This design was run with a modified .lib file in place of the original IHP SG13G2 PDK's. Gate delays, capacitances and power were changed (see the excerpt below), so these are not the results of the original IHP SG13G2. The PDK's .lef, .gds and wire RC files are unchanged.

`config.mk`:
```
export PLATFORM = ihp-sg13g2
export DESIGN_NAME = down_counter_timer
export DESIGN_NICKNAME = d
export VERILOG_FILES = /design/src/rtl/timer_pkg.sv /design/src/rtl/down_counter_timer.sv
export SDC_FILE = /design/constraint.sdc
export NUM_CORES = 1
export LEC_CHECK = 0
export BUFFER_PORTS_ARGS = -buffer_cell sg13g2_buf_2
export CORE_AREA = 20 20 83 86
export DETAILED_ROUTE_END_ITERATION = 6
export DIE_AREA = 0 0 103 106
export GPL_TIMING_DRIVEN = 0
export LIB_FILES = /design/modified/sg13g2_stdcell_typ_1p20V_25C.lib
export PLACE_DENSITY_LB_ADDON = 0.08
export REMOVE_ABC_BUFFERS = 1
export SETUP_SLACK_MARGIN = 0.3
export SLEW_MARGIN = 20
export SYNTH_ARGS = -nofsm -noshare
export SYNTH_HDL_FRONTEND = slang
export SYNTH_SLANG_ARGS = --single-unit
```
`constraint.sdc`:
```
create_clock -name clk -period 4.4 [get_ports clk]
set_input_delay 0.44 -clock clk [delete_from_list [all_inputs] [get_ports clk]]
set_output_delay 0.44 -clock clk [all_outputs]
set_load 0.05 [all_outputs]
```
`src/rtl/timer_pkg.sv`:
```
// Shared types for the loadable countdown timer.
package timer_pkg;

    localparam int N_DEFAULT = 8;

    typedef enum logic [1:0] {
        IDLE = 2'd0,
        RUN  = 2'd1,
        HOLD = 2'd2,
        DONE = 2'd3
    } state_t;

endpackage

```
`src/rtl/down_counter_timer.sv`:
```
// Loadable down-counter / countdown timer with pause, resume and terminal-count pulse.
// Optional auto-reload on terminal count is enabled by defining DOWN_COUNTER_TIMER_AUTO_RELOAD_EN.
module down_counter_timer
    import timer_pkg::*;
#(
    parameter int N = N_DEFAULT
) (
    input  logic         clk,
    input  logic         reset,
    input  logic         load,
    input  logic [N-1:0] load_val,
    input  logic         start,
    input  logic         pause,
    output logic [N-1:0] q,
    output logic         min_tick,
    output logic         busy,
    output logic         done,
    output logic         done_tick
);

    localparam logic [N-1:0] ONE = {{(N-1){1'b0}}, 1'b1};

    state_t       state_q, state_d;
    logic [N-1:0] q_q, q_d;
    logic [N-1:0] reload_q, reload_d;
    logic         done_tick_q, done_tick_d;

    always_ff @(posedge clk) begin
        if (reset) begin
            state_q     <= IDLE;
            q_q         <= '0;
            reload_q    <= '0;
            done_tick_q <= 1'b0;
        end else begin
            state_q     <= state_d;
            q_q         <= q_d;
            reload_q    <= reload_d;
            done_tick_q <= done_tick_d;
        end
    end

    always_comb begin
        state_d     = state_q;
        q_d         = q_q;
        reload_d    = reload_q;
        done_tick_d = 1'b0;

        if (load) begin
            q_d      = load_val;
            reload_d = load_val;
            state_d  = IDLE;
        end else begin
            case (state_q)
                IDLE, DONE: begin
                    if (start && (q_q != '0)) begin
                        state_d = RUN;
                    end
                end
                RUN: begin
                    if (pause) begin
                        state_d = HOLD;
                    end else if (q_q == ONE) begin
                        q_d         = '0;
                        done_tick_d = 1'b1;
`ifndef DOWN_COUNTER_TIMER_AUTO_RELOAD_EN
                        state_d     = DONE;
`endif
                    end else if (q_q == '0) begin
`ifdef DOWN_COUNTER_TIMER_AUTO_RELOAD_EN
                        // Zero was shown for one cycle; restart the period, or stop if nothing to reload.
                        if (reload_q != '0) begin
                            q_d = reload_q;
                        end else begin
                            state_d = DONE;
                        end
`else
                        state_d = DONE;
`endif
                    end else begin
                        q_d = q_q - ONE;
                    end
                end
                HOLD: begin
                    if (start && !pause) begin
                        state_d = RUN;
                    end
                end
                default: begin
                    state_d = IDLE;
                end
            endcase
        end
    end

    assign q         = q_q;
    assign done_tick = done_tick_q;
    assign min_tick  = (q_q == '0);
    assign busy      = (state_q == RUN) || (state_q == HOLD);
    assign done      = (state_q == DONE);

endmodule

```
`ihp-sg13g2_excerpts/config.mk`:
```
# From ihp-sg13g2/config.mk (excerpt)
# The design's config.mk overrides what is set with ?=.
export DONT_USE_CELLS += \
sg13g2_lgcp_1 \
sg13g2_sighold \
sg13g2_slgcp_1 \
sg13g2_dfrbp_2
export MIN_ROUTING_LAYER    ?= Metal2
export MAX_ROUTING_LAYER    ?= Metal5
```
`ihp-sg13g2_excerpts/tech.lef`:
```
# From ihp-sg13g2/lef/sg13g2_tech.lef (excerpt)
LAYER Metal1
  TYPE ROUTING ;
  DIRECTION HORIZONTAL ;
  PITCH 0.42 ;
  WIDTH 0.16 ;
END Metal1
LAYER Metal2
  TYPE ROUTING ;
  DIRECTION VERTICAL ;
  PITCH 0.48 ;
  WIDTH 0.20 ;
END Metal2
LAYER Metal3
  TYPE ROUTING ;
  DIRECTION HORIZONTAL ;
  PITCH 0.42 ;
  WIDTH 0.20 ;
END Metal3
LAYER Metal4
  TYPE ROUTING ;
  DIRECTION VERTICAL ;
  PITCH 0.48 ;
  WIDTH 0.20 ;
END Metal4
LAYER Metal5
  TYPE ROUTING ;
  DIRECTION HORIZONTAL ;
  PITCH 0.42 ;
  WIDTH 0.20 ;
END Metal5
# From ihp-sg13g2/lef/sg13g2_stdcell.lef (excerpt)
SITE CoreSite
  CLASS CORE ;
  SIZE 0.48 BY 3.78 ;
END CoreSite
```
`ihp-sg13g2_excerpts/setRC.tcl`:
```
# From ihp-sg13g2/setRC.tcl (excerpt)
# kohm/um and pF/um, for estimates until the routed wires are extracted.
set_layer_rc -layer Metal2 -resistance 2.53519E-03 -capacitance 1.69121E-04
set_layer_rc -layer Metal3 -resistance 1.54329E-03 -capacitance 1.82832E-04
set_layer_rc -layer Metal4 -resistance 6.31424E-04 -capacitance 1.66454E-04
set_layer_rc -layer Metal5 -resistance 6.84051E-04 -capacitance 8.57431E-05
set_wire_rc -signal -resistance 2.07259E-03 -capacitance 1.73072E-04
set_wire_rc -clock -resistance 2.48603E-03 -capacitance 1.44812E-04
```
`ihp-sg13g2_excerpts/modified/cells.lib`:
```
/* Modified .lib (not the original IHP SG13G2 values) */
/* Excerpt of the modified library that the flow read. It holds, for a selection of cell families,
   the type with the most instances after synthesis (run 1). Some cells of the worst setup path
   after layout (run 1) are included. Delay tables are given for some arcs of that path, cut to the
   rows and columns near its slews and loads. The other tables are samples, cut to their first index
   points. Other cells, attributes and tables are omitted. */
/* /design/modified/sg13g2_stdcell_typ_1p20V_25C.lib (modified) */
library (sg13g2_stdcell_typ_1p20V_25C) {
  delay_model : table_lookup;
  capacitive_load_unit (1,pf);
  leakage_power_unit : "1pW";
  time_unit : "1ns";
  voltage_unit : "1V";
  nom_voltage : 1.2;
  power_lut_template (POWER_7x7ds1) {
    variable_1 : input_transition_time;
    variable_2 : total_output_net_capacitance;
  }
  lu_table_template (TIMING_DELAY_7x7ds1) {
    variable_1 : input_net_transition;
    variable_2 : total_output_net_capacitance;
  }
  power_lut_template (passive_POWER_7x1ds1) {
    variable_1 : input_transition_time;
  }
  cell (sg13g2_a21oi_1) {
    area : 9.072;
    cell_leakage_power : 54.949;
    pin (Y) {
      direction : "output";
      function : "!((A1*A2)+B1)";
      timing () {
        related_pin : "A1";
        timing_sense : negative_unate;
        timing_type : combinational;
        cell_rise (TIMING_DELAY_7x7ds1) {
          index_1 ("0.0186, 0.0966");
          index_2 ("0.001, 0.0234, 0.039");
          values ( \
            "0.0938204, 0.357406, 0.537472", \
            "0.145296, 0.422324, 0.603238" \
          );
        }
      }
      internal_power () {
        related_pin : "B1";
        rise_power (POWER_7x7ds1) {
          index_1 ("0.0186, 0.0966");
          index_2 ("0.001, 0.0234");
          values ( \
            "0.00224888, 0.00269757", \
            "0.00218927, 0.00244801" \
          );
        }
      }
    }
    pin (A1) {
      direction : "input";
      capacitance : 0.00349615;
      rise_capacitance : 0.00346367;
      fall_capacitance : 0.00352863;
    }
    pin (A2) {
      direction : "input";
      capacitance : 0.00353741;
      rise_capacitance : 0.00359115;
      fall_capacitance : 0.00348367;
    }
    pin (B1) {
      direction : "input";
      capacitance : 0.00333882;
      rise_capacitance : 0.00342061;
      fall_capacitance : 0.00325704;
    }
  }
  cell (sg13g2_and2_1) {
    area : 9.072;
    cell_leakage_power : 96.327;
    pin (X) {
      direction : "output";
      function : "(A*B)";
      timing () {
        related_pin : "A";
        timing_sense : positive_unate;
        timing_type : combinational;
        cell_rise (TIMING_DELAY_7x7ds1) {
          index_1 ("0.0186, 0.0966, 0.174");
          index_2 ("0.001, 0.0234, 0.039");
          values ( \
            "0.0709383, 0.144538, 0.1913", \
            "0.105381, 0.180022, 0.226703", \
            "0.127984, 0.203509, 0.250431" \
          );
        }
      }
    }
    pin (A) {
      direction : "input";
      capacitance : 0.00226288;
      rise_capacitance : 0.00226449;
      fall_capacitance : 0.00226126;
    }
    pin (B) {
      direction : "input";
      capacitance : 0.00225715;
      rise_capacitance : 0.00230465;
      fall_capacitance : 0.00220964;
    }
  }
  cell (sg13g2_buf_1) {
    area : 7.2576;
    cell_leakage_power : 75.0156;
    pin (X) {
      direction : "output";
      function : "A";
    }
    pin (A) {
      direction : "input";
      capacitance : 0.00228602;
      rise_capacitance : 0.00231566;
      fall_capacitance : 0.00225639;
    }
  }
  cell (sg13g2_buf_2) {
    area : 9.072;
    pin (X) {
      direction : "output";
      function : "A";
      timing () {
        related_pin : "A";
        timing_sense : positive_unate;
        timing_type : combinational;
        cell_rise (TIMING_DELAY_7x7ds1) {
          index_1 ("0.0186, 0.0966, 0.174");
          index_2 ("0.0468, 0.078");
          values ( \
            "0.247356, 0.333135", \
            "0.322857, 0.408542", \
            "0.373241, 0.459057" \
          );
        }
      }
    }
    pin (A) {
      direction : "input";
      capacitance : 0.00264545;
      rise_capacitance : 0.00268963;
      fall_capacitance : 0.00260128;
    }
  }
  cell (sg13g2_dfrbpq_1) {
    area : 48.9888;
    cell_leakage_power : 387.992;
    pin (Q) {
      direction : "output";
      function : "IQ";
      timing () {
        related_pin : "CLK";
        timing_sense : non_unate;
        timing_type : rising_edge;
        cell_fall (TIMING_DELAY_7x7ds1) {
          index_1 ("0.0186, 0.0966, 0.174");
          index_2 ("0.0234, 0.039");
          values ( \
            "0.330406, 0.385095", \
            "0.390028, 0.444933", \
            "0.429929, 0.484774" \
          );
        }
      }
    }
    pin (CLK) {
      direction : "input";
      capacitance : 0.00293586;
      rise_capacitance : 0.00314751;
      fall_capacitance : 0.00268893;
      internal_power () {
        rise_power (passive_POWER_7x1ds1) {
          index_1 ("0.0186, 0.0966");
          values ( \
            "0.0086165, 0.00831519" \
          );
        }
      }
    }
    pin (D) {
      direction : "input";
      capacitance : 0.0015048;
      rise_capacitance : 0.0014941;
      fall_capacitance : 0.0015155;
    }
    pin (RESET_B) {
      direction : "input";
      capacitance : 0.00539186;
      rise_capacitance : 0.00540239;
      fall_capacitance : 0.00538308;
    }
    ff (IQ,IQN) {
      clear : "RESET_B'";
      clocked_on : "CLK";
      next_state : "D";
    }
  }
  cell (sg13g2_inv_1) {
    area : 5.4432;
    cell_leakage_power : 34.0217;
    pin (Y) {
      direction : "output";
      function : "!(A)";
      timing () {
        related_pin : "A";
        timing_sense : negative_unate;
        timing_type : combinational;
        cell_rise (TIMING_DELAY_7x7ds1) {
          index_1 ("0.174, 0.3294, 0.6408, 1.263");
          index_2 ("0.001, 0.0234");
          values ( \
            "0.0509431, 0.165861", \
            "0.0632935, 0.21948", \
            "0.0777861, 0.29735", \
            "0.0932113, 0.397775" \
          );
        }
      }
      internal_power () {
        related_pin : "A";
        rise_power (POWER_7x7ds1) {
          index_1 ("0.0186, 0.0966, 0.174");
          index_2 ("0.001, 0.0234");
          values ( \
            "0.00124506, 0.00160107", \
            "0.00124469, 0.0014029", \
            "0.00139515, 0.00135722" \
          );
        }
      }
    }
    pin (A) {
      direction : "input";
      capacitance : 0.00237998;
      rise_capacitance : 0.00242294;
      fall_capacitance : 0.00233704;
    }
  }
  cell (sg13g2_mux2_1) {
    area : 18.144;
    cell_leakage_power : 152.73;
    pin (X) {
      direction : "output";
      function : "(!S*A0)+(S*A1)";
      timing () {
        related_pin : "A0";
        timing_sense : positive_unate;
        timing_type : combinational;
        cell_rise (TIMING_DELAY_7x7ds1) {
          index_1 ("0.0186, 0.0966");
          index_2 ("0.001, 0.0234");
          values ( \
            "0.12131, 0.229746", \
            "0.17584, 0.284787" \
          );
        }
      }
    }
    pin (A0) {
      direction : "input";
      capacitance : 0.00291958;
      rise_capacitance : 0.00296416;
      fall_capacitance : 0.00287498;
    }
    pin (A1) {
      direction : "input";
      capacitance : 0.00302884;
      rise_capacitance : 0.00307325;
      fall_capacitance : 0.00298444;
    }
    pin (S) {
      direction : "input";
      capacitance : 0.00530283;
      rise_capacitance : 0.00535142;
      fall_capacitance : 0.00525423;
    }
  }
  cell (sg13g2_nand3_1) {
    area : 9.072;
    cell_leakage_power : 61.0294;
    pin (Y) {
      direction : "output";
      function : "!(A*B*C)";
    }
    pin (A) {
      direction : "input";
      capacitance : 0.00270698;
      rise_capacitance : 0.0027408;
      fall_capacitance : 0.00267317;
    }
    pin (B) {
      direction : "input";
      capacitance : 0.00282892;
      rise_capacitance : 0.00292802;
      fall_capacitance : 0.00272983;
    }
    pin (C) {
      direction : "input";
      capacitance : 0.00280042;
      rise_capacitance : 0.00291423;
      fall_capacitance : 0.0026866;
    }
  }
  cell (sg13g2_nand3b_1) {
    area : 12.7008;
    pin (Y) {
      direction : "output";
      function : "!(!A_N*B*C)";
      timing () {
        related_pin : "B";
        timing_sense : negative_unate;
        timing_type : combinational;
        cell_fall (TIMING_DELAY_7x7ds1) {
          index_1 ("0.174, 0.3294, 0.6408");
          index_2 ("0.001, 0.0234, 0.039, 0.0648");
          values ( \
            "0.18231, 0.478094, 0.655756, 0.944093", \
            "0.225594, 0.577939, 0.769067, 1.06576", \
            "0.285945, 0.739497, 0.960818, 1.28861" \
          );
        }
      }
    }
    pin (A_N) {
      direction : "input";
      capacitance : 0.00208921;
      rise_capacitance : 0.00211737;
      fall_capacitance : 0.00206103;
    }
    pin (B) {
      direction : "input";
      capacitance : 0.0027947;
      rise_capacitance : 0.00289406;
      fall_capacitance : 0.00269534;
    }
    pin (C) {
      direction : "input";
      capacitance : 0.00281045;
      rise_capacitance : 0.00292448;
      fall_capacitance : 0.00269642;
    }
  }
  cell (sg13g2_nor2_1) {
    area : 7.2576;
    cell_leakage_power : 65.5096;
    pin (Y) {
      direction : "output";
      function : "!(A+B)";
    }
    pin (A) {
      direction : "input";
      capacitance : 0.00349678;
      rise_capacitance : 0.00346401;
      fall_capacitance : 0.00352956;
    }
    pin (B) {
      direction : "input";
      capacitance : 0.00335692;
      rise_capacitance : 0.00344169;
      fall_capacitance : 0.00327214;
    }
  }
  cell (sg13g2_nor4_2) {
    area : 21.7728;
    pin (Y) {
      direction : "output";
      function : "!(A+B+C+D)";
      timing () {
        related_pin : "A";
        timing_sense : negative_unate;
        timing_type : combinational;
        cell_rise (TIMING_DELAY_7x7ds1) {
          index_1 ("0.0186, 0.0966, 0.174");
          index_2 ("0.001, 0.0468");
          values ( \
            "0.127885, 0.444031", \
            "0.157159, 0.473938", \
            "0.176311, 0.496402" \
          );
        }
      }
    }
    pin (A) {
      direction : "input";
      capacitance : 0.00662271;
      rise_capacitance : 0.0065462;
      fall_capacitance : 0.00669921;
    }
    pin (B) {
      direction : "input";
      capacitance : 0.00657473;
      rise_capacitance : 0.00655478;
      fall_capacitance : 0.00659467;
    }
    pin (C) {
      direction : "input";
      capacitance : 0.00652287;
      rise_capacitance : 0.00655517;
      fall_capacitance : 0.00649057;
    }
    pin (D) {
      direction : "input";
      capacitance : 0.00636407;
      rise_capacitance : 0.00657648;
      fall_capacitance : 0.00615165;
    }
  }
  cell (sg13g2_o21ai_1) {
    area : 9.072;
    cell_leakage_power : 70.9184;
    pin (Y) {
      direction : "output";
      function : "!((A1+A2)*B1)";
      timing () {
        related_pin : "A1";
        timing_sense : negative_unate;
        timing_type : combinational;
        cell_rise (TIMING_DELAY_7x7ds1) {
          index_1 ("0.0186, 0.0966");
          index_2 ("0.001, 0.0234, 0.039");
          values ( \
            "0.132346, 0.442781, 0.655348", \
            "0.18879, 0.506943, 0.720071" \
          );
        }
      }
    }
    pin (A1) {
      direction : "input";
      capacitance : 0.00394471;
      rise_capacitance : 0.00405309;
      fall_capacitance : 0.00383634;
    }
    pin (A2) {
      direction : "input";
      capacitance : 0.0039085;
      rise_capacitance : 0.00412722;
      fall_capacitance : 0.00368978;
    }
    pin (B1) {
      direction : "input";
      capacitance : 0.00375527;
      rise_capacitance : 0.00386056;
      fall_capacitance : 0.00364998;
    }
  }
  cell (sg13g2_or2_2) {
    area : 10.8864;
    cell_leakage_power : 102.553;
    pin (X) {
      direction : "output";
      function : "(A+B)";
      timing () {
        related_pin : "A";
        timing_sense : positive_unate;
        timing_type : combinational;
        cell_rise (TIMING_DELAY_7x7ds1) {
          index_1 ("0.0186, 0.0966, 0.174");
          index_2 ("0.001, 0.0468");
          values ( \
            "0.0905453, 0.187934", \
            "0.147046, 0.24548", \
            "0.185643, 0.286991" \
          );
        }
      }
    }
    pin (A) {
      direction : "input";
      capacitance : 0.00257889;
      rise_capacitance : 0.00256659;
      fall_capacitance : 0.00259121;
    }
    pin (B) {
      direction : "input";
      capacitance : 0.00239781;
      rise_capacitance : 0.00245283;
      fall_capacitance : 0.00234278;
    }
  }
  cell (sg13g2_tiehi) {
    area : 7.2576;
    cell_leakage_power : 27.2911;
    pin (L_HI) {
      direction : "output";
      function : "1";
    }
  }
  cell (sg13g2_xor2_1) {
    area : 14.5152;
    cell_leakage_power : 136.765;
    pin (X) {
      direction : "output";
      function : "(A^B)";
      timing () {
        related_pin : "A";
        timing_sense : non_unate;
        timing_type : combinational;
        cell_rise (TIMING_DELAY_7x7ds1) {
          index_1 ("0.0186, 0.0966");
          index_2 ("0.001, 0.0234");
          values ( \
            "0.0839785, 0.272654", \
            "0.124896, 0.319987" \
          );
        }
      }
    }
    pin (A) {
      direction : "input";
      capacitance : 0.00494093;
      rise_capacitance : 0.00499974;
      fall_capacitance : 0.00488212;
    }
    pin (B) {
      direction : "input";
      capacitance : 0.00441662;
      rise_capacitance : 0.00448642;
      fall_capacitance : 0.00434683;
    }
  }
}
```
(results with the modified .lib)
Word level (Yosys, flattened, before mapping)
Index checks and enable logic that the tools add are counted.
- flip-flop bits (word level): 11
- input bits: 13
- $add $sub $neg: 1
- eq/ne operators: 9
- multiplexer cells: 12
- bitwise logic cells: 1
- reduce and logical (&&, ||, !) cells: 13
- operator list (cell ; number):
    $mux 8 ; 5
    $mux 2 ; 5
    $eq 8x1->1 const B ; 1
    $logic_not 8->1 ; 1
    $reduce_bool 8->1 ; 1
    $sub 8x1->8 const B ; 1
    $ne 2x2->1 const B ; 3
    $pmux 2 s3 ; 1
    $reduce_and 3->1 ; 2
    $eq 2x2->1 const B ; 2
    $ne 4x4->1 const B ; 1
    $reduce_or 2->1 ; 2
    $reduce_or 4->1 ; 1
    $ne 3x2->1 const B ; 1
    $eq 2x1->1 const B ; 1
    $logic_and 1x1->1 ; 2
    $logic_not 2->1 ; 1
    $reduce_bool 2->1 ; 1
    $logic_not 1->1 ; 1
    $logic_or 1x1->1 ; 1
    $mux 1 ; 1
    $not 1->1 ; 1

Longest topological paths before layout
Gate-level depths: netlist (run 1).
- depth after elaboration: 6
- mapped depth: 4

Least setup slack after synthesis (run 1)
Ideal clock, no wire load.
- kind: flip-flop to output port
- from: reg q_q[5] (netlist: q[5])
- to: out min_tick
- arrival time: 1.551 ns
- required time: 3.960 ns
- setup slack: 2.409 ns
- stages on the path, launching flop included: 4
- cells stage by stage: dfrbpq_1 nor4_2 nand3b_1 inv_1
- word-level cells in the longest chain between the ends: 1
- RTL lines (what ; RTL line ; RTL):
    start: declaration ; down_counter_timer.sv:24 ; logic [N-1:0] q_q, q_d;
    start signal: assignment ; down_counter_timer.sv:36 ; q_q <= q_d;
    $logic_not 8->1 ; down_counter_timer.sv:97 ; assign min_tick = (q_q == '0);
    end: declaration ; down_counter_timer.sv:15 ; output logic min_tick,
Every way passes these cells.

Worst setup path in the final report (run 1)
Ends and elaborated chain as after synthesis.

The excerpt's cells in the synthesized netlist (run 1)
- cells by type (cell ; number ; area of all instances (um^2)):
    inv_1 ; 12 ; 65.3
    dfrbpq_1 ; 11 ; 538.9
    a21oi_1 ; 7 ; 63.5
    nor2_1 ; 7 ; 50.8
    o21ai_1 ; 6 ; 54.4
    nand3_1 ; 5 ; 45.4
    nand3b_1 ; 3 ; 38.1
    mux2_1 ; 2 ; 36.3
    or2_2 ; 2 ; 21.8
    and2_1 ; 2 ; 18.1
    nor4_2 ; 1 ; 21.8
    xor2_1 ; 1 ; 14.5
    buf_1 ; 1 ; 7.3
    tiehi ; 1 ; 7.3
    types not in the excerpt (10) ; 26 ; 272.2
    total ; 87 ; 1255.6

Cell delays on the worst setup path of the routed design (run 1)
With extracted wires. A load is pins plus wire; the timer also models wire resistance, so a delay can differ from the table's value at that load.
- kind: flip-flop to output port
- clock arrival at the launching flip-flop: 0.3509 ns
- arc by arc (cell ; timing arc ; edge in and out ; input wire delay (ns) ; input transition (ns) ; output load (pF) ; cell delay (ns) ; arrival at the output (ns)):
    dfrbpq_1 ; CLK->Q ; rise->fall ; 0.0000 ; 0.1265 ; 0.0260 ; 0.4143 ; 0.7652
    nor4_2 ; A->Y ; fall->rise ; 0.0003 ; 0.1350 ; 0.0246 ; 0.3305 ; 1.0961
    nand3b_1 ; B->Y ; rise->fall ; 0.0003 ; 0.3037 ; 0.0246 ; 0.5754 ; 1.6718
    inv_1 ; A->Y ; fall->rise ; 0.0004 ; 0.4591 ; 0.0031 ; 0.0862 ; 1.7584
    buf_2 ; A->X ; rise->rise ; 0.0000 ; 0.0844 ; 0.0522 ; 0.3256 ; 2.0840
- arrival time: 2.0847 ns
- required time: 3.9600 ns
- setup slack: 1.8753 ns

(results with the modified .lib)
==> flow_summary.yaml, run 1 <==
sta:
  tightest_slew_ps: 459
  fin_crit_sh_pct: 57.4
  tns_ps: 0
  slew_headroom_pct: 81.7
  setup_viol: 0
  fin_hold_ws_ps: 363
  drv_fanout: 0
  hold_viol: 0
  period_needed_ps: 2520
  fmax_mhz: 396
  skew_ps: 14.6
  rsz0062_at_grt: "false"
  final_max_slew_viol_count: 0
clocking:
  cts_max_path_buffers: 2
  ctsResizeCount: 0
  cts_sinks: 11
  cts_tree: "built"
  cts_buffers: 3
  clk_pin_slew_ps: 130
  h-tree-depth: 1
  insertion_delay_ps: 370
  root_buffer: "buf_2"
  postCtsHoldBufs: 0
  post-cts-setup-buffers: 0
yosys:
  ys_types: 24
  ys.flop_type: "dfrbpq_1"
  ys_seq_area_share_pct: 42.9
  synth_cells: 87
  synth_area_mm2: 0.00126
  syn_avg_cell_area_um2: 14.4
  yosysWarnings: 1
  ys_ff_latch: 11
place:
  dpl.hpwl_um: 2190
  numPortBuffers: 24
  gp_congestion: 0.524
  place_area_mm2: 0.00155
detailed_routing:
  wl_per_cell_um: 21.8
  routed_wl_um: 2750
  final_antenna_net_count: 0
  via_per_inst: 5.23
  dr.pass1.iters: 4
  drt_iter0_markers: 20
  num_vias: 659
  drc: 0
power_and_ir_drop:
  netSwitchingPower_uw: 54.1
  p_int_uw: 144
  p_per_area_mw_per_mm2: 124
  p_clk_share_pct: 21.9
  p_comb_share_pct: 21.0
  p_leak_nw: 69.3
  total_power_uw: 198
  vdd_drop_max_mv: 1.17
  switching_share_pct: 27.4
  seq_power_share_pct: 57.2
global_route:
  grt_overflow: 0
  grtUsageTotal_pct: 3.81
  grt_pass1_wl_um: 4520
  antenna_found_initial: 0
  grt_max_degree: 9
  grt_pass1_vias: 766
floorplan:
  die-area_mm2: 0.0109
  core-area_mm2: 0.00377
  nWellTaps: 0
  dieHeight_um: 106
  start_util_pct: 33.3
  die_w_um: 103
  rows: 16
  io_pins: 25
worst_setup_path:
  cp_cell_sequence: "nor4_2, nand3b_1, inv_1, buf_2"
  slowest_stage: "nand3b_1"
  critPathMaxStageDelay_ps: 580
  critPathLaunchType: "flop"
  worstPathArrival_ps: 2080
  r2r_slack_ps: 2340
  criticalPathCategory: "reg2out"
  end_kind: "output pin"
  cp_max_fo: 6
  worstPathRequired_ps: 3960
cells_and_area:
  drive_gt1_share_pct: 25.4
  syn_to_final_growth_pct: 26.6
  final_common_cell: "buf_2"
  final_area_mm2: 0.00159
  fillers: 257
  nets: 140
  mostFrequentLayoutCells: "buf_2 (28), inv_1 (12), dfrbpq_1 (11), tiehi (11)"
  diodes: 0
run:
  max_cap_violations: 0
hold_path:
  hold_class: "in2reg"
status:
  status: "complete, no violations"
per-stage QoR:
step	cells	util, %	setup slack, ps
after floorplan	96	-	2410
after global routing	126	42.1	1660
final	126	42.1	1880
after CTS	126	42.1	1810
after global placement	120	40.8	2280
after detailed placement	122	41.2	2280
path summary, 6_finish.rpt:
| kind | from | to | depth (start not counted) |
|---|---|---|---|
| max | q[5]$_SDFFE_PP0P_ | min_tick | 4 |
| max reg2reg | q[5]$_SDFFE_PP0P_ | state_q[1]$_SDFFE_PP0P_ | 3 |
| min reg2reg | q[0]$_SDFFE_PP0P_ | done_tick$_SDFF_PP0_ | 2 |
| min | load_val[6] | q[6]$_SDFFE_PP0P_ | 3 |
synth_stat cells (all sizes together) (3+ instances only):
library cell | instances | area, um2
a21oi | 7 | 63.5
nand2 | 4 | 29.0
nor2 | 7 | 50.8
inv | 12 | 65.3
nand3b | 3 | 38.1
nand2b | 4 | 36.3
dfrbpq | 11 | 539
o21ai | 6 | 54.4
or2 | 3 | 30.8
nor3 | 6 | 61.7
nand3 | 5 | 45.4
a221oi | 5 | 72.6
cell type report:
type,count,area [um2],area share [%]
multi-input cells,62,637,40.1
flip-flops and latches,11,539,33.9
repair buffers,26,232,14.6
tie cells,11,79.8,5.02
inverters,12,65.3,4.11
clock buffers,4,36.3,2.28
logic make-up after synthesis:
family / after synthesis / synth area share, %
AOI/OAI and AO/OA: 18 / 15.2
DFF: 11 / 42.9
other: 1 / 0.578
buffers and inverters: 13 / 5.78
and+or+nand+nor: 41 / 31.5
xor gates and xnor gates: 1 / 1.16
muxes: 2 / 2.89
per-layer routing:
| metal | global-route usage (%) | routed length (um) | up-vias |
|---|---|---|---|
| Metal1 | - | - | 381 |
| Metal2 | 9.15 | 1420 | 274 |
| Metal3 | 6.45 | 1300 | 4 |
| Metal4 | 0 | 23 | 0 |
| Metal5 | 0 | 0 | - |
power groups by stage:
stage               Clock, mW  Sequential, mW  Combinational (mW)
finish                 0.0432           0.113              0.0415
global placement            0           0.116              0.0409
floorplan                   0           0.123              0.0186
detailed placement          0           0.116              0.0417
global route           0.0489           0.114              0.0458
CTS                    0.0458           0.113              0.0419
sequential cells by signal (all words and copies together) (netlist names):
register / flops
q: 8
state_q: 2
done_tick: 1
critical path: cells and delay by family, from the launching register on:
family | cells | cell delay (ps)
simple gates | 2 | 910
flops | 1 | 410
buf+inv | 2 | 420
No activity file was read; power rests on OpenSTA's default activity.
==> inputs of run 2 (changes only) <==
clock period = 2.4 ns   (was 4.4 ns; I/O delays follow)
(results with the modified .lib)
==> run 2 against run 1 <==
Core utilization increased by 1.0 points. Sequential cell count is the same. Cell count increased by 3.2%. Total power is 85% higher. Routed wire length increased by 3.0%. Hold slack got worse by 200 ps. First-iteration DRC count grew to 3.1 times the previous value. Count of clock-buffer cells in the layout unchanged. Register-to-register slack worse by 1800 ps.
==> flow_summary.yaml, run 2 (synthesis results as in run 1) <==
detailed_routing:
  dr.pass1.iters: 2
  wl_metal2_um: 1440
  routed_wl_um: 2830
  drc: 0
  via_per_inst: 5.27
  num_vias: 685
  wl_metal4_um: 70
  drt_iter0_markers: 62
  wl_metal3_um: 1320
  wl_per_cell_um: 21.8
  final_antenna_net_count: 0
hold_path:
  hold_start: "load_val[6]"
  hold_class: "in2reg"
clocking:
  postCtsHoldBufs: 0
  cts_tree: "built"
  root_buffer: "buf_2"
  cts_sinks: 11
  cts_max_path_buffers: 2
  cts_buffers: 3
  clk_pin_slew_ps: 130
  insertion_delay_ps: 360
  h-tree-depth: 1
worst_setup_path:
  cp_max_fo: 5
  critPathLaunchType: "flop"
  cp-startpoint: "q[6]$_SDFFE_PP0P_"
  slowest_stage: "dfrbpq_1"
  criticalPathCategory: "reg2out"
  cp_cell_sequence: "nor4_2, nand3b_1, inv_1, buf_4"
  critPathMaxStageDelay_ps: 410
  worstPathRequired_ps: 2160
  worstPathArrival_ps: 1700
  reg2reg_from: "state_q[0]$_SDFFE_PP0P_"
  end_kind: "output pin"
power_and_ir_drop:
  vdd_drop_max_mv: 2.15
  p_leak_nw: 68.7
  p_comb_share_pct: 21.9
  p_int_uw: 266
  seq_power_share_pct: 56.7
  p_per_area_mw_per_mm2: 225
  netSwitchingPower_uw: 99.8
  switching_share_pct: 27.3
  p_clk_share_pct: 21.4
global_route:
  antenna_found_initial: 0
  grtUsageTotal_pct: 3.90
  grt_max_degree: 9
  grt_pass1_vias: 768
  grt_overflow: 0
  grt_pass1_wl_um: 4620
cells_and_area:
  largest_register_ffs: 8
  drive_gt1_share_pct: 26.2
  mostFrequentLayoutCells: "buf_2 (27), inv_1 (12), tiehi (11)"
  diodes: 0
  fillers: 256
  syn_to_final_growth_pct: 29.6
  final_common_cell: "buf_2"
  nets: 144
sta:
  skew_ps: 10.7
  fmax_mhz: 515
  fin_crit_sh_pct: 80.9
  setup_viol: 0
  hold_viol: 0
  tightest_slew_ps: 346
  fin_hold_ws_ps: 165
  tns_ps: 0
  final_max_slew_viol_count: 0
  slew_headroom_pct: 86.2
  period_needed_ps: 1940
  rsz0062_at_grt: "true"
  drv_fanout: 0
floorplan:
  nWellTaps: 0
  core-area_mm2: 0.00377
  start_util_pct: 33.3
  rows: 16
  dieHeight_um: 106
  die-area_mm2: 0.0109
  io_pins: 25
  die_w_um: 103
run:
  max_cap_violations: 0
status:
  status: "complete, no violations"
place:
  numPortBuffers: 24
  dpl.hpwl_um: 2190
  gp_congestion: 0.524
run 2: cell types whose count changed in the layout (fill, tap and decap cells not counted), sizes merged:
cell | before | now
buf | 30 | 34
run 2: what timing repair did:
action | in CTS | in global routing
pin swaps | 2 | 3
gates resized for setup | 1 | 2
setup buffers | 3 | 1
endpoints found under the setup margin | 2 | 3
run 2: cell type report:
cell class | count | area, um2 | share of cell area (%)
repair buffers | 30 | 267 | 16.4
flip-flops and latches | 11 | 543 | 33.3
tie cells | 11 | 79.8 | 4.91
clock buffers | 4 | 36.3 | 2.23
multi-input cells | 62 | 637 | 39.1
inverters | 12 | 65.3 | 4.01
run 2: layer usage:
| metal | GRT usage, % | up-vias | share of wire [%] |
|---|---|---|---|
| Metal1 | - | 390 | - |
| Metal2 | 9.52 | 283 | 51 |
| Metal3 | 6.52 | 12 | 47 |
| Metal4 | 0 | 0 | 2.5 |
| Metal5 | 0 | - | 0 |
run 2: final timing paths:
kind                                to  slack (ps)  cells past startpoint
setup reg to reg     q[6]$_SDFFE_PP0P_         520                      4
setup / recovery              min_tick         460                      4
hold / removal       q[6]$_SDFFE_PP0P_         160                      3
hold reg to reg   done_tick$_SDFF_PP0_         610                      2
run 2: stage by stage:
| step | total power [mW] | std cells | cell area [um2] | setup slack (ps) | utilization, % |
|---|---|---|---|---|---|
| floorplan | 0.260 | 96 | 1320 | 482 | - |
| finish | 0.366 | 130 | 1630 | 458 | 43.1 |
| global route | 0.387 | 130 | 1630 | 278 | 43.1 |
| detailed placement | 0.290 | 122 | 1550 | 318 | 41.2 |
| global placement | 0.288 | 120 | 1540 | 323 | 40.8 |
| CTS | 0.371 | 129 | 1620 | 395 | 42.8 |
run 2: worst max-delay path, delay by kind of cell (launching register included):
kind          cells  cell delay [ps]
simple gates      2              580
flops             1              410
buf+inv           2              350
run 2: power groups by stage:
| stage | combinational (mW) | sequential (mW) | clock, mW |
|---|---|---|---|
| finish | 0.0800 | 0.208 | 0.0784 |
| global route | 0.0879 | 0.209 | 0.0898 |
| CTS | 0.0801 | 0.207 | 0.0840 |
| detailed placement | 0.0765 | 0.213 | 0 |
| global placement | 0.0749 | 0.213 | 0 |
| floorplan | 0.0340 | 0.226 | 0 |
==> inputs of run 3 (changes only) <==
clock period = 1.9 ns   (was 2.4 ns; I/O delays follow)
(results with the modified .lib)
==> run 3 against run 2 <==
Sequential cell count unchanged. Combinational power up 71%. Sequential power up 26%. Die area unchanged. Critical path type is now reg2reg. Largest power group unchanged.
==> flow_summary.yaml, run 3 (synthesis results as in run 1) <==
status:
  status: "complete, no violations"
cells_and_area:
  diodes: 0
  nets: 159
  drive_gt1_share_pct: 35.9
  mostFrequentLayoutCells: "buf_2 (24), buf_1 (17), inv_1 (12)"
  final_common_cell: "buf_2"
  syn_to_final_growth_pct: 50.0
  largest_register_ffs: 8
clocking:
  cts_sinks: 11
  root_buffer: "buf_2"
  clk_pin_slew_ps: 140
  cts_tree: "built"
  postCtsHoldBufs: 0
  insertion_delay_ps: 360
  cts_buffers: 3
  h-tree-depth: 1
  cts_max_path_buffers: 2
detailed_routing:
  via_per_inst: 5.32
  highest_layer: "Metal4"
  num_vias: 772
  drc: 0
  wl_metal4_um: 113
  drt_iter0_markers: 73
  dr.pass1.iters: 4
  wl_metal3_um: 1410
  wl_metal2_um: 1560
  wl_per_cell_um: 21.3
  final_antenna_net_count: 0
  routed_wl_um: 3090
run:
  max_cap_violations: 0
global_route:
  grtUsageTotal_pct: 4.20
  grt_max_degree: 9
  grt_pass1_vias: 835
  grt_pass1_wl_um: 5060
  antenna_found_initial: 0
  grt_overflow: 0
worst_setup_path:
  criticalPathCategory: "reg2reg"
  end_kind: "flop"
  r2r_slack_ps: 110
  cp_max_fo: 4
  worstPathArrival_ps: 1870
  worstPathRequired_ps: 1980
  critPathLaunchType: "flop"
sta:
  setup_viol: 0
  fin_crit_sh_pct: 94.2
  final_max_slew_viol_count: 0
  drv_fanout: 0
  rsz0062_at_grt: "true"
  fin_hold_ws_ps: 113
  skew_ps: 7.49
  fmax_mhz: 559
  period_needed_ps: 1790
  hold_viol: 0
  slew_headroom_pct: 85.3
  tightest_slew_ps: 367
power_and_ir_drop:
  p_leak_nw: 65.1
  p_comb_share_pct: 27.4
  vdd_drop_max_mv: 1.41
  netSwitchingPower_uw: 136
  p_int_uw: 364
  seq_power_share_pct: 52.5
  switching_share_pct: 27.2
  p_clk_share_pct: 20.1
  p_per_area_mw_per_mm2: 266
  total_power_uw: 500
floorplan:
  start_util_pct: 33.3
  rows: 16
  die-area_mm2: 0.0109
  io_pins: 25
  dieHeight_um: 106
  die_w_um: 103
  nWellTaps: 0
  core-area_mm2: 0.00377
hold_path:
  hold_class: "in2reg"
place:
  dpl.hpwl_um: 2190
  numPortBuffers: 24
  gp_congestion: 0.524
[run 3: cell count changes in the layout (fill, tap and decap cells not counted), sizes merged]
cell  change
buf      +15
[run 3: power groups by stage]
stage	sequential (mW)	combinational [mW]	clock, mW
final	0.262	0.137	0.101
after global routing	0.264	0.149	0.113
after CTS	0.262	0.122	0.106
after detailed placement	0.269	0.0966	0
after global placement	0.269	0.0946	0
after floorplan	0.286	0.0430	0
[run 3: repair_timing]
item	in CTS	in global routing
endpoints found under the setup margin	10	15
setup buffers	18	1
pin swaps	11	5
gates resized for setup	17	15
[run 3: stage by stage]
| step | setup TNS [ps] | area, um2 | util, % | worst slack [ps] | std cells |
|---|---|---|---|---|---|
| 2_1_floorplan | -18.0 | 1320 | - | -18.0 | 96 |
| 3_3_place_gp | -631 | 1540 | 40.8 | -177 | 120 |
| 3_5_place_dp | -698 | 1550 | 41.2 | -182 | 122 |
| 4_1_cts | 0 | 1790 | 47.3 | 86.1 | 144 |
| 5_1_grt | -60.0 | 1880 | 49.9 | -27.0 | 145 |
| 6_report | 0 | 1880 | 49.9 | 111 | 145 |
[run 3: area by class of cell]
class	count	area [um2]
clock buffers	4	36.3
inverters	12	65.3
tie cells	11	79.8
flip-flops and latches	11	557
repair buffers	45	484
multi-input cells	62	660
fillers	242	1890
[run 3: critical path, stage by stage, from the launching register on]
cell and delay (ps):
dfrbpq_2 370, nor3_2 170, buf_1 240, nand3_1 210
o21ai_1 290, a221oi_1 230
[run 3: metal layers]
metal / GRT usage, % / up-vias
Metal5: 0 / -
Metal4: 0 / 0
Metal3: 6.81 / 19
Metal1: - / 425
Metal2: 10.5 / 328
[run 3: worst paths after layout]
check                                       start  depth (start not counted)              endpoint
worst max-delay path            q[1]$_SDFFE_PP0P_                          5     q[5]$_SDFFE_PP0P_
worst min-delay path                  load_val[6]                          3     q[6]$_SDFFE_PP0P_
worst max register to register  q[1]$_SDFFE_PP0P_                          5     q[5]$_SDFFE_PP0P_
worst min register to register  q[0]$_SDFFE_PP0P_                          2  done_tick$_SDFF_PP0_
